`src/rtl/mem_copy_engine.sv`:
```
// mem_copy_engine: DMA block copier; reads words on port A and writes them on port B at one word per cycle.
// Define DMA_CSUM_EN to enable the running checksum of written words on csum (otherwise csum is tied to 0).
module mem_copy_engine #(
  parameter int unsigned AW = 14,
  parameter int unsigned DW = 32
) (
  input  logic          clk,
  input  logic          rst,
  input  logic          start,
  input  logic [AW-1:0] src,
  input  logic [AW-1:0] dst,
  input  logic [AW:0]   len,
  output logic          busy,
  output logic          done,
  output logic [DW-1:0] csum,
  output logic [AW-1:0] addra,
  output logic [3:0]    ena,
  output logic          wea,
  input  logic [DW-1:0] douta,
  output logic [AW-1:0] addrb,
  output logic [3:0]    enb,
  output logic          web,
  output logic [DW-1:0] dinb
);

  localparam int unsigned LW = AW + 1;

  typedef enum logic [1:0] {
    IDLE  = 2'd0,
    RUN   = 2'd1,
    DRAIN = 2'd2,
    DONE  = 2'd3
  } state_t;

  state_t        state_q, state_d;
  logic [AW-1:0] rd_ptr_q, rd_ptr_d;
  logic [AW-1:0] wr_ptr_q, wr_ptr_d;
  logic [LW-1:0] remain_q, remain_d;
  logic [AW-1:0] addra_d, addrb_d;
  logic          rd_en_d, wr_en_d;
  logic          busy_d, done_d;
  logic          csum_clr;

  // Next-state and next-output logic; every output register is loaded from its _d value.
  always_comb begin
    state_d  = state_q;
    rd_ptr_d = rd_ptr_q;
    wr_ptr_d = wr_ptr_q;
    remain_d = remain_q;
    addra_d  = addra;
    addrb_d  = addrb;
    rd_en_d  = 1'b0;
    wr_en_d  = 1'b0;
    busy_d   = 1'b0;
    done_d   = 1'b0;
    csum_clr = 1'b0;
    case (state_q)
      IDLE: begin
        if (start) begin
          csum_clr = 1'b1;
          wr_ptr_d = dst;
          if (len == '0) begin
            state_d = DONE;
            done_d  = 1'b1;
          end else begin
            state_d  = RUN;
            busy_d   = 1'b1;
            rd_en_d  = 1'b1;
            addra_d  = src;
            rd_ptr_d = src + AW'(1);
            remain_d = len - LW'(1);
          end
        end
      end
      RUN: begin
        // The read issued this cycle becomes a write next cycle.
        busy_d   = 1'b1;
        wr_en_d  = 1'b1;
        addrb_d  = wr_ptr_q;
        wr_ptr_d = wr_ptr_q + AW'(1);
        if (remain_q != '0) begin
          rd_en_d  = 1'b1;
          addra_d  = rd_ptr_q;
          rd_ptr_d = rd_ptr_q + AW'(1);
          remain_d = remain_q - LW'(1);
        end else begin
          state_d = DRAIN;
        end
      end
      DRAIN: begin
        state_d = DONE;
        done_d  = 1'b1;
      end
      DONE: begin
        state_d = IDLE;
      end
      default: begin
        state_d = IDLE;
      end
    endcase
  end

  // State, pointers and registered outputs.
  always_ff @(posedge clk or posedge rst) begin
    if (rst) begin
      state_q  <= IDLE;
      rd_ptr_q <= '0;
      wr_ptr_q <= '0;
      remain_q <= '0;
      addra    <= '0;
      addrb    <= '0;
      ena      <= 4'h0;
      enb      <= 4'h0;
      web      <= 1'b0;
      busy     <= 1'b0;
      done     <= 1'b0;
    end else begin
      state_q  <= state_d;
      rd_ptr_q <= rd_ptr_d;
      wr_ptr_q <= wr_ptr_d;
      remain_q <= remain_d;
      addra    <= addra_d;
      addrb    <= addrb_d;
      ena      <= rd_en_d ? 4'hF : 4'h0;
      enb      <= wr_en_d ? 4'hF : 4'h0;
      web      <= wr_en_d;
      busy     <= busy_d;
      done     <= done_d;
    end
  end

  assign wea = 1'b0;

  // Read data flows straight from port A to port B; forced to 0 outside write cycles.
  assign dinb = web ? douta : '0;

`ifdef DMA_CSUM_EN
  logic [DW-1:0] csum_q;

  always_ff @(posedge clk or posedge rst) begin
    if (rst) begin
      csum_q <= '0;
    end else if (csum_clr) begin
      csum_q <= '0;
    end else if (web) begin
      csum_q <= csum_q + dinb;
    end
  end

  assign csum = csum_q;
`else
  logic unused_csum_clr;

  assign unused_csum_clr = csum_clr;
  assign csum            = '0;
`endif

endmodule

```
`config.mk`:
```
export PLATFORM = ihp-sg13g2
export DESIGN_NAME = mem_copy_engine
export DESIGN_NICKNAME = d
export VERILOG_FILES = /design/src/rtl/mem_copy_engine.sv
export SDC_FILE = /design/constraint.sdc
export NUM_CORES = 1
export LEC_CHECK = 0
export ABC_CLOCK_PERIOD_IN_PS = 2400
export BUFFER_PORTS_ARGS = -buffer_cell sg13g2_buf_2
export CORE_ASPECT_RATIO = 0.7
export CORE_UTILIZATION = 40
export CTS_CLUSTER_DIAMETER = 50
export DETAILED_ROUTE_END_ITERATION = 8
export GPL_ROUTABILITY_DRIVEN = 0
export MAX_ROUTING_LAYER = Metal4
export RECOVER_POWER = 25
export SKIP_CTS_REPAIR_TIMING = 1
export SLEW_MARGIN = 20
export SYNTH_ARGS = -nofsm -noshare
export SYNTH_HDL_FRONTEND = slang
export SYNTH_SLANG_ARGS = --single-unit
```
`constraint.sdc`:
```
create_clock -name clk -period 2.4 [get_ports clk]
set_input_delay 0.36 -clock clk [delete_from_list [all_inputs] [get_ports clk]]
set_output_delay 0.36 -clock clk [all_outputs]
set_load 0.02 [all_outputs]
```
Yosys cells after proc, flatten, opt, wreduce, memory -nomap -nowiden
Cells that the tools add are included.
Widths: inputs -> output; s select.

storage, ports and cells
  logic and storage cells = 60
  output and inout port bits = 104
  flip-flop bits (word level) = 84

cells by class
  $add $sub $neg = 5
  reductions and logical operators = 7
  muxes and demuxes = 30
  eq/ne operators = 7

operator list
  kind                   number
  $mux 14                7
  $pmux 14 s2            3
  $mux 15                3
  $add 14x1->14 const B  3
  $mux 32                1
  $pmux 15 s2            1
  $sub 15x1->15 const B  2
  $logic_not 15->1       1
  $reduce_bool 15->1     1
  $mux 4                 2
  $ne 2x2->1 const B     4
  $pmux 2 s4             1
  $mux 1                 6
  $mux 2                 3
  $pmux 1 s2             3
  $eq 2x2->1 const B     2
  $reduce_and 2->1       2
  $reduce_and 4->1       1
  $eq 2x1->1 const B     1
  $logic_not 2->1        1
  $reduce_bool 2->1      1

Depth between registers and ports, before layout
Gate-level depths: netlist of run 1.

  word-level depth = 5
  gate-level depth with buffers = 12
  gate-level depth less buffers = 7

Least setup slack after synthesis of run 1
No wires, ideal clock.

  kind = register to register
  start = register state_q[1]
  end = register remain_q[10]
  clock period less this slack = 1.496 ns
  library setup time = 0.138 ns
  slack = 0.904 ns
  data required time = 2.262 ns
  stages on the path, launching flop included = 10
  data arrival time = 1.358 ns
  path through = dfrbpq_1 > buf_8 > nand2b_2 > buf_8 > mux2_1 > and3_1 > buf_1 > and4_1 > mux2_1 > a221oi_1

on the way
  cells in the longest elaborated chain, start to end = 3
  elaborated cells on any way between the ends = 8

ends and longest elaborated chain
  element                                                    RTL line  source
  from (decl)                                                35        state_t state_q, state_d;
  from (signal assigned)                                     118       state_q <= state_d;
  $eq 2x1->1 or $logic_not 2->1 (tied branches)              57        case (state_q)
  $ne 2x2->1 (no line) or $reduce_bool 2->1 (tied branches)  n/a
  $reduce_and 4->1 (no line)                                 n/a
  to (signal assigned)                                       121       remain_q <= remain_d;
  to (decl)                                                  38        logic [LW-1:0] remain_q, remain_d;

Several ways; a longest one is shown, not always the timed one.
A chain may end at the register's enable or synchronous reset.

Worst setup path in the final report of run 1
  start = register state_q[0]
  end = register rd_ptr_q[13]

on the way
  cells in the longest elaborated chain, start to end = 3
  elaborated cells on any way between the ends = 8

ends and longest elaborated chain
  element                                                    RTL line  source
  $eq 2x1->1 or $logic_not 2->1 (tied branches)              57
  $ne 2x2->1 (no line) or $reduce_bool 2->1 (tied branches)  n/a
  $reduce_and 4->1 (no line)                                 n/a
  to (signal assigned)                                       119       rd_ptr_q <= rd_ptr_d;
  to (decl)                                                  36        logic [AW-1:0] rd_ptr_q, rd_ptr_d;

Several ways; a longest one is shown, not always the timed one.

==> summary.md, run 1 <==
| Metric | Value |
|---|---|
| Wire length of the first global-routing pass | 35190 um |
| Max-cap violation count | 0 |
| Run status | finished with violations |
| Maximum fanout along the worst path | 8 |
| Antenna cell count | 0 |
| Combinational family with the most area after synthesis | simple AND/OR/NAND/NOR gates |
| Global route overflow | 0 |
| Kind of path behind the tightest hold check | in -> reg |
| Violated checks | max-fanout violations |
| Maximum single-stage delay on the critical path | 0.23 ns |
| Post-synthesis mux area share | 10.61% |
| Post-Route Setup TNS | 0 ns |
| Cell chain of the critical path | nand2b_1 > buf_2 > buf_1 > mux2_1 > nor3_2 > nand3_1 > mux2_1 > nor4_2 |
| Ratio of cells with drive above 1 in the final layout | 20.65% |
| Combinational cell fraction of total power | 11.5% |
| Most frequent cells in the layout | 149 x sg13g2_buf_2, 77 x sg13g2_dfrbpq_1, 59 x sg13g2_nor2_1, 59 x sg13g2_nand2_1, 58 x sg13g2_buf_1 |
| Sequential area share after synthesis | 40.10% |
| R2R Setup Slk | 0.51 ns |
| Number of filler cells placed in the layout | 1353 |
| Wire length on Metal3 | 11170 um |
| DR WL Metal4 | 448 um |
| Clock network latency to the later pin of the worst-skew pair | 0.30 ns |
| Synthesized-area fraction occupied by ao, oa, aoi and oai cells | 14.02% |
| Internal Dissipation | 3086 uW |
| Max-fanout violation count | 1 |
| Final setup violating endpoints | 0 |
| Relative area change from synthesis to final layout | 21.91% |
| Switching share of power | 19.73% |
| Vias post-DR | 4914 |
| Count of different cell masters after synthesis | 32 |
| Worst Hold Slack | 0.2559 ns |
| Crit end category | flop |
| Violation count after the first detailed-route iteration | 224 |
| Number of input and output port buffers inserted | 148 |
| Final setup margin | 0.5083 ns |
| RSZ-0062 raised after global routing | false |
| Count of pins over their slew limit | 0 |
| LEAKAGE | 0.7730 uW |
| Overall power after layout | 3846 uW |
| GRT Util Overall | 11.79% |
| Maximum root-to-sink buffer count | 2 |
| Clock transition at the registers of the reported paths | 0.03 ns |
| Master of the slowest instance on the critical path | sg13g2_mux2_1 |
| Share of total power in the clock network | 37.3% |
| Std cell rows | 33 |
| Clk_skew | 0.006351 ns |
| Die Ht | 163.3 um |
| Data arrival time of the worst path | 2.05 ns |
| Total clock buffers created by CTS | 17 |
| HPWL after DPL | 18840 um |
| Actual slew at the worst max-slew pin | 0.4224 ns |
| Part of the total power dissipated in sequential elements | 51.2% |
| IO Count | 182 |
| Area share of xor/xnor cells in the synthesized design | 0.9258% |
| Number of global-route vias before repair | 5159 |
| Predominant post-synthesis flop cell | sg13g2_dfrbpq_1 |
| Sort of element at the start of the critical path | flop |
| Most frequent cell on the critical path | sg13g2_mux2_1 |
| Antenna-violating nets left | 0 |
| Pwr Density | 335.3 nW/um2 |
| Buffer cell driving the clock tree root | sg13g2_buf_8 |
| Mapped Area | 9408 um2 |
| H-tree depth reported by CTS | 4 |
| Total Routed Length | 22830 um |
| Critical path start-end classification | reg -> reg |
| Required time of the critical path | 2.56 ns |
| Minimum period implied by the final worst setup slack | 1.892 ns |
| Average wire per standard cell | 27.57 um |
| Layout net count | 905 |
| Average cell area after synthesis | 14.47 um2 |
| Placed cell areas | 10720 um2 |
| Antenna violations before repair | 0 |
| Drt drc | 0 |
| Portion of the clock cycle consumed by the worst path in the final layout | 78.82% |
| Routed vias/inst | 5.935 |
| Initial core utilization | 41.24% |
| Metal2 Wirelength | 11210 um |
| Synth Warn # | 1 |
| Pin count of the biggest net entering global routing | 17 |
| Post-placement setup slack | 0.3696 ns |
| Area of the core | 22810 um2 |
| Headroom to the max-slew limit | 83.16% |
| Post-Synthesis Cells | 650 |
| Most common library cell in the layout ignoring fill and taps | sg13g2_buf_2 |
| Iteration count of the initial detailed-routing pass | 4 |
| Final count of hold timing violations | 0 |
| Final std cell area, no fill | 11470 um2 |
| Net switching component of the power | 758.7 uW |
| Flops & latches, synth | 77 |
| Synthesized-area fraction occupied by and/or/nand/nor cells | 24.65% |
| Number of tap cells added at floorplan | 0 |
| # clock sinks | 77 |
| Floorplan die area | 35650 um2 |
| Horizontal die dimension | 218.3 um |
| TritonCTS clock tree | done |
| Maximum operating frequency | 0.5286 GHz |
| Peak VDD IR | 10490 uV |
[stage by stage]
stage | util, % | std cells
after floorplan | - | 682
after global routing | 50.27 | 828
after CTS | 50.33 | 828
after global placement | 46.97 | 808
after detailed placement | 46.97 | 808
final | 50.27 | 828
[cells in the mapped netlist (all sizes together), types with 11 or more instances]
master / instances / share of area [%]
nor3: 22 / 2.3
a21oi: 39 / 3.8
a221oi: 14 / 2.2
nor4: 12 / 1.6
buf: 81 / 7.5
nand2: 59 / 4.6
mux2: 55 / 11
o21ai: 57 / 5.5
nand2b: 11 / 1.1
dfrbpq: 77 / 40
and2: 54 / 5.2
inv: 36 / 2.1
a22oi: 12 / 1.4
nor2: 59 / 4.6
nand3: 14 / 1.4
[logic make-up after synthesis]
family / after synthesis
other cells: 1
flops: 77
simple gates: 263
compound gates: 131
xor+xnor: 6
buf+inv: 117
mux: 55
[flip-flops by register name, indices dropped and copies added (netlist names)]
name and cells:
remain_q 15, addra 14, addrb 14, rd_ptr_q 14, wr_ptr_q 14, state_q 2, busy 1, done 1
ena 1, enb 1
[path summary, 6_finish.rpt]
path | endpoint | cells after the start | startpoint
setup / recovery | rd_ptr_q[13] | 8 | state_q[0]
hold / removal | wr_ptr_q[2] | 3 | dst[2]
setup reg to reg | rd_ptr_q[13] | 8 | state_q[0]
hold reg to reg | addrb[10] | 2 | addrb[10]
max in group asynchronous | rd_ptr_q[4] | 5 | rst
min in group asynchronous | remain_q[0] | 2 | rst
[final cells by class]
type	count	area (um2)	area share (%)
tie	33	239.5	2.088
clock buffer	17	749.3	6.534
inverter	36	201.4	1.756
sequential	77	3772	32.89
multi-input combinational	455	4717	41.13
clock inverter	3	16.33	0.1424
timing repair buffer	207	1773	15.46
[layer usage]
| metal | up-vias | GRT usage [%] | share of wire (%) |
|---|---|---|---|
| Metal1 | 2567 | - | - |
| Metal2 | 2261 | 19.88 | 49 |
| Metal3 | 86 | 14.56 | 49 |
| Metal4 | 0 | 0.03805 | 2.0 |
| Metal5 | - | - | 0 |
[critical path, delay by kind of cell (launching register included)]
kind	cells	cell delay, ns
multiplexers	2	0.41
buffers and inverters	2	0.37
flip-flops	1	0.21
AND/OR/NAND/NOR	4	0.75
[power by group through the flow]
stage / registers [uW] / logic [uW] / clock network (uW)
2_1_floorplan: 2000 / 233 / 0
3_3_place_gp: 1980 / 432 / 0
3_5_place_dp: 1980 / 442 / 0
4_1_cts: 1970 / 443 / 1450
5_1_grt: 1990 / 484 / 1500
6_report: 1970 / 441 / 1430
Power figures use the tool's default switching activity.
==> run 2: changes to the inputs <==
- ABC_AREA: unset -> 1
- ABC_CLOCK_PERIOD_IN_PS: 2400 -> 1600
- PLACE_DENSITY: unset -> 0.69
- clock period: 2.4 -> 1.6 ns (I/O delays scaled with it)
==> summary.md, run 2 <==
| Metric | Value |
|---|---|
| Run status | finished with violations |
| Violated checks | max-fanout violations, negative setup slack |
| Headroom to the max-slew limit | 89.24% |
| Drt drc | 0 |
| Count of pins over their slew limit | 0 |
| IO Count | 182 |
| Total clock buffers created by CTS | 17 |
| LEAKAGE | 0.5862 uW |
| Filler-free cell count of the finished design | 819 |
| # clock sinks | 77 |
| Peak VDD IR | 16140 uV |
| Number of tap cells added at floorplan | 0 |
| Routed vias/inst | 5.365 |
| Final count of hold timing violations | 0 |
| Initial core utilization | 41.54% |
| H-tree depth reported by CTS | 4 |
| Post-synthesis cell type with the largest combined area | sg13g2_dfrbpq_1 |
| Data arrival time of the worst path | 1.96 ns |
| Antenna-violating nets left | 0 |
| Cell chain of the critical path | inv_2 > nand2_2 > buf_8 > buf_1 > nor2_1 > a21oi_2 > nand4_1 > nor3_2 > nand4_1 > nor3_2 > nand3_1 > nand2_1 > nand3_1 > nand2_1 |
| Maximum operating frequency | 0.5590 GHz |
| Overall power after layout | 10610 uW |
| Number of buffer and inverter stages on the critical path | 3 |
| Max-cap violation count | 0 |
| Portion of the clock cycle consumed by the worst path in the final layout | 111.8% |
| Clk_skew | 0.01320 ns |
| Kind of path behind the tightest hold check | in -> reg |
| Sort of element at the start of the critical path | flop |
| Beginning of the worst register-to-register path | state_q[1] |
| Number of filler cells placed in the layout | 1081 |
| Flops & latches, synth | 77 |
| Cell family contributing the most delay on the critical path | simple AND/OR/NAND/NOR gates |
| Wire length of the first global-routing pass | 29720 um |
| Horizontal die dimension | 202.9 um |
| Antenna violations before repair | 0 |
| Pwr Density | 992.3 nW/um2 |
| Post-Synthesis Cells | 581 |
| Std cell rows | 30 |
| Average cell area after synthesis | 13.58 um2 |
| Most common cell in the netlist | sg13g2_nand2_1 |
| Die Ht | 152.5 um |
| Critical path start-end classification | reg -> reg |
| Synth Warn # | 1 |
| Global route overflow | 0 |
| Placed Cells | 785 |
| Crit end category | flop |
| Number of global-route vias before repair | 4435 |
| Average wire per standard cell | 24.02 um |
| Buffer cell driving the clock tree root | sg13g2_buf_8 |
| Maximum root-to-sink buffer count | 2 |
| Maximum single-stage delay on the critical path | 0.22 ns |
| Iteration count of the initial detailed-routing pass | 4 |
| Relative area change from synthesis to final layout | 35.48% |
| Antenna cell count | 0 |
| TritonCTS clock tree | done |
| Final setup violating endpoints | 10 |
| Ranking of synthesized cells by instance count | 93 x sg13g2_nand2_1, 87 x sg13g2_inv_1, 77 x sg13g2_dfrbpq_1, 60 x sg13g2_buf_1, 54 x sg13g2_o21ai_1 |
| Final setup margin | -0.1890 ns |
| Max-fanout violation count | 1 |
| Minimum period implied by the final worst setup slack | 1.789 ns |
| Sequential area share after synthesis | 47.81% |
| Total Routed Length | 19670 um |
| Share of the synthesized area in the top cell type | 47.81% |
| Clock transition at the registers of the reported paths | 0.03 ns |
| Number of flip-flops in the largest register | 15 |
| Count of different cell masters after synthesis | 26 |
| Maximum fanout along the worst path | 5 |
| GRT Util Overall | 11.51% |
| Actual slew at the worst max-slew pin | 0.2697 ns |
| Top register by number of flip-flops | remain_q |
| Post-placement setup slack | -0.1384 ns |
| Pin count of the biggest net entering global routing | 17 |
| HPWL after DPL | 15980 um |
| Mapped Area | 7891 um2 |
| Floorplan die area | 30940 um2 |
| Ratio of cells with drive above 1 in the final layout | 27.11% |
| Violation count after the first detailed-route iteration | 201 |
| Layout net count | 896 |
| Area of the core | 19000 um2 |
| Vias post-DR | 4394 |
| Master of the slowest instance on the critical path | sg13g2_nor3_2 |
| Most frequent cells in the layout | 162 x sg13g2_buf_2, 88 x sg13g2_inv_1, 86 x sg13g2_nand2_1, 81 x sg13g2_buf_1, 75 x sg13g2_dfrbpq_1 |
| Origin of the worst min-delay path | dst[0] |
| Clock network latency to the later pin of the worst-skew pair | 0.30 ns |
| Ranking of synthesized cells by area | sg13g2_dfrbpq_1 48%, sg13g2_nand2_1 8.6%, sg13g2_o21ai_1 6.2%, sg13g2_inv_1 6.0%, sg13g2_buf_1 5.5% |
| Number of input and output port buffers inserted | 148 |
| Predominant post-synthesis flop cell | sg13g2_dfrbpq_1 |
| Startpoint of the worst setup timing path | state_q[1] |
| RSZ-0062 raised after global routing | true |
| Most common library cell in the layout ignoring fill and taps | sg13g2_buf_2 |
| Required time of the critical path | 1.77 ns |
## run 2: metal layers
layer / track usage, % / wire, um / vias up
Metal1: - / - / 2322
Metal2: 20.24 / 10210 / 1974
Metal3: 13.57 / 9054 / 98
Metal4: 0.08674 / 405 / 0
Metal5: - / 0 / -
## run 2: final timing paths
path,end,slack [ns],cells past startpoint
min in group asynchronous,addrb[9],0.27,2
worst max-delay path,remain_q[14],-0.19,14
worst min-delay path,wr_ptr_q[0],0.14,3
max in group asynchronous,wr_ptr_q[4],0.78,4
worst min register to register,addrb[3],0.29,2
worst max register to register,remain_q[14],-0.19,14
## run 2: logic make-up (layout without fill, tap and decap cells)
logic type	after synthesis	count (layout)	synth area share, %
XOR/XNOR	7	7	1.288
other	1	33	0.09198
buffers and inverters	155	361	12.95
flip-flops	77	77	47.81
multiplexers	4	4	0.9198
AND/OR/NAND/NOR	217	217	22.31
AO/OA/AOI/OAI	120	120	14.64
## run 2: layout make-up
type | count | area (um2) | area share, %
clock buffers | 17 | 749.3 | 7.010
clock inverters | 3 | 16.33 | 0.1528
inverters | 89 | 502.6 | 4.701
multi-input cells | 348 | 3182 | 29.77
flip-flops and latches | 77 | 3776 | 35.32
tie cells | 33 | 239.5 | 2.240
repair buffers | 252 | 2224 | 20.81
## run 2: report_power, final
group | total (uW) | internal (uW) | switching [uW]
Sequential | 4260 | 3930 | 335
Combinational | 4210 | 1660 | 2550
Clock | 2140 | 1500 | 637
## run 2: metrics by stage
step | instance area [um2] | util, % | setup TNS, ns | hold slack [ns]
5_1_grt | 10690 | 56.28 | -3.172 | 0.1134
4_1_cts | 10410 | 54.81 | -0.9587 | 0.1185
3_3_place_gp | 9647 | 50.78 | -0.05871 | 0.2816
6_report | 10690 | 56.28 | -1.384 | 0.1362
2_1_floorplan | 8150 | - | -0.5872 | 0.2692
3_5_place_dp | 9647 | 50.78 | -0.7120 | 0.2858
## run 2: worst reg2reg max path: cells and delay by family, from the launching register on
| family | cells | stage delay [ns] |
|---|---|---|
| simple gates | 10 | 1.18 |
| buf+inv | 3 | 0.22 |
| flops | 1 | 0.19 |
| compound gates | 1 | 0.07 |
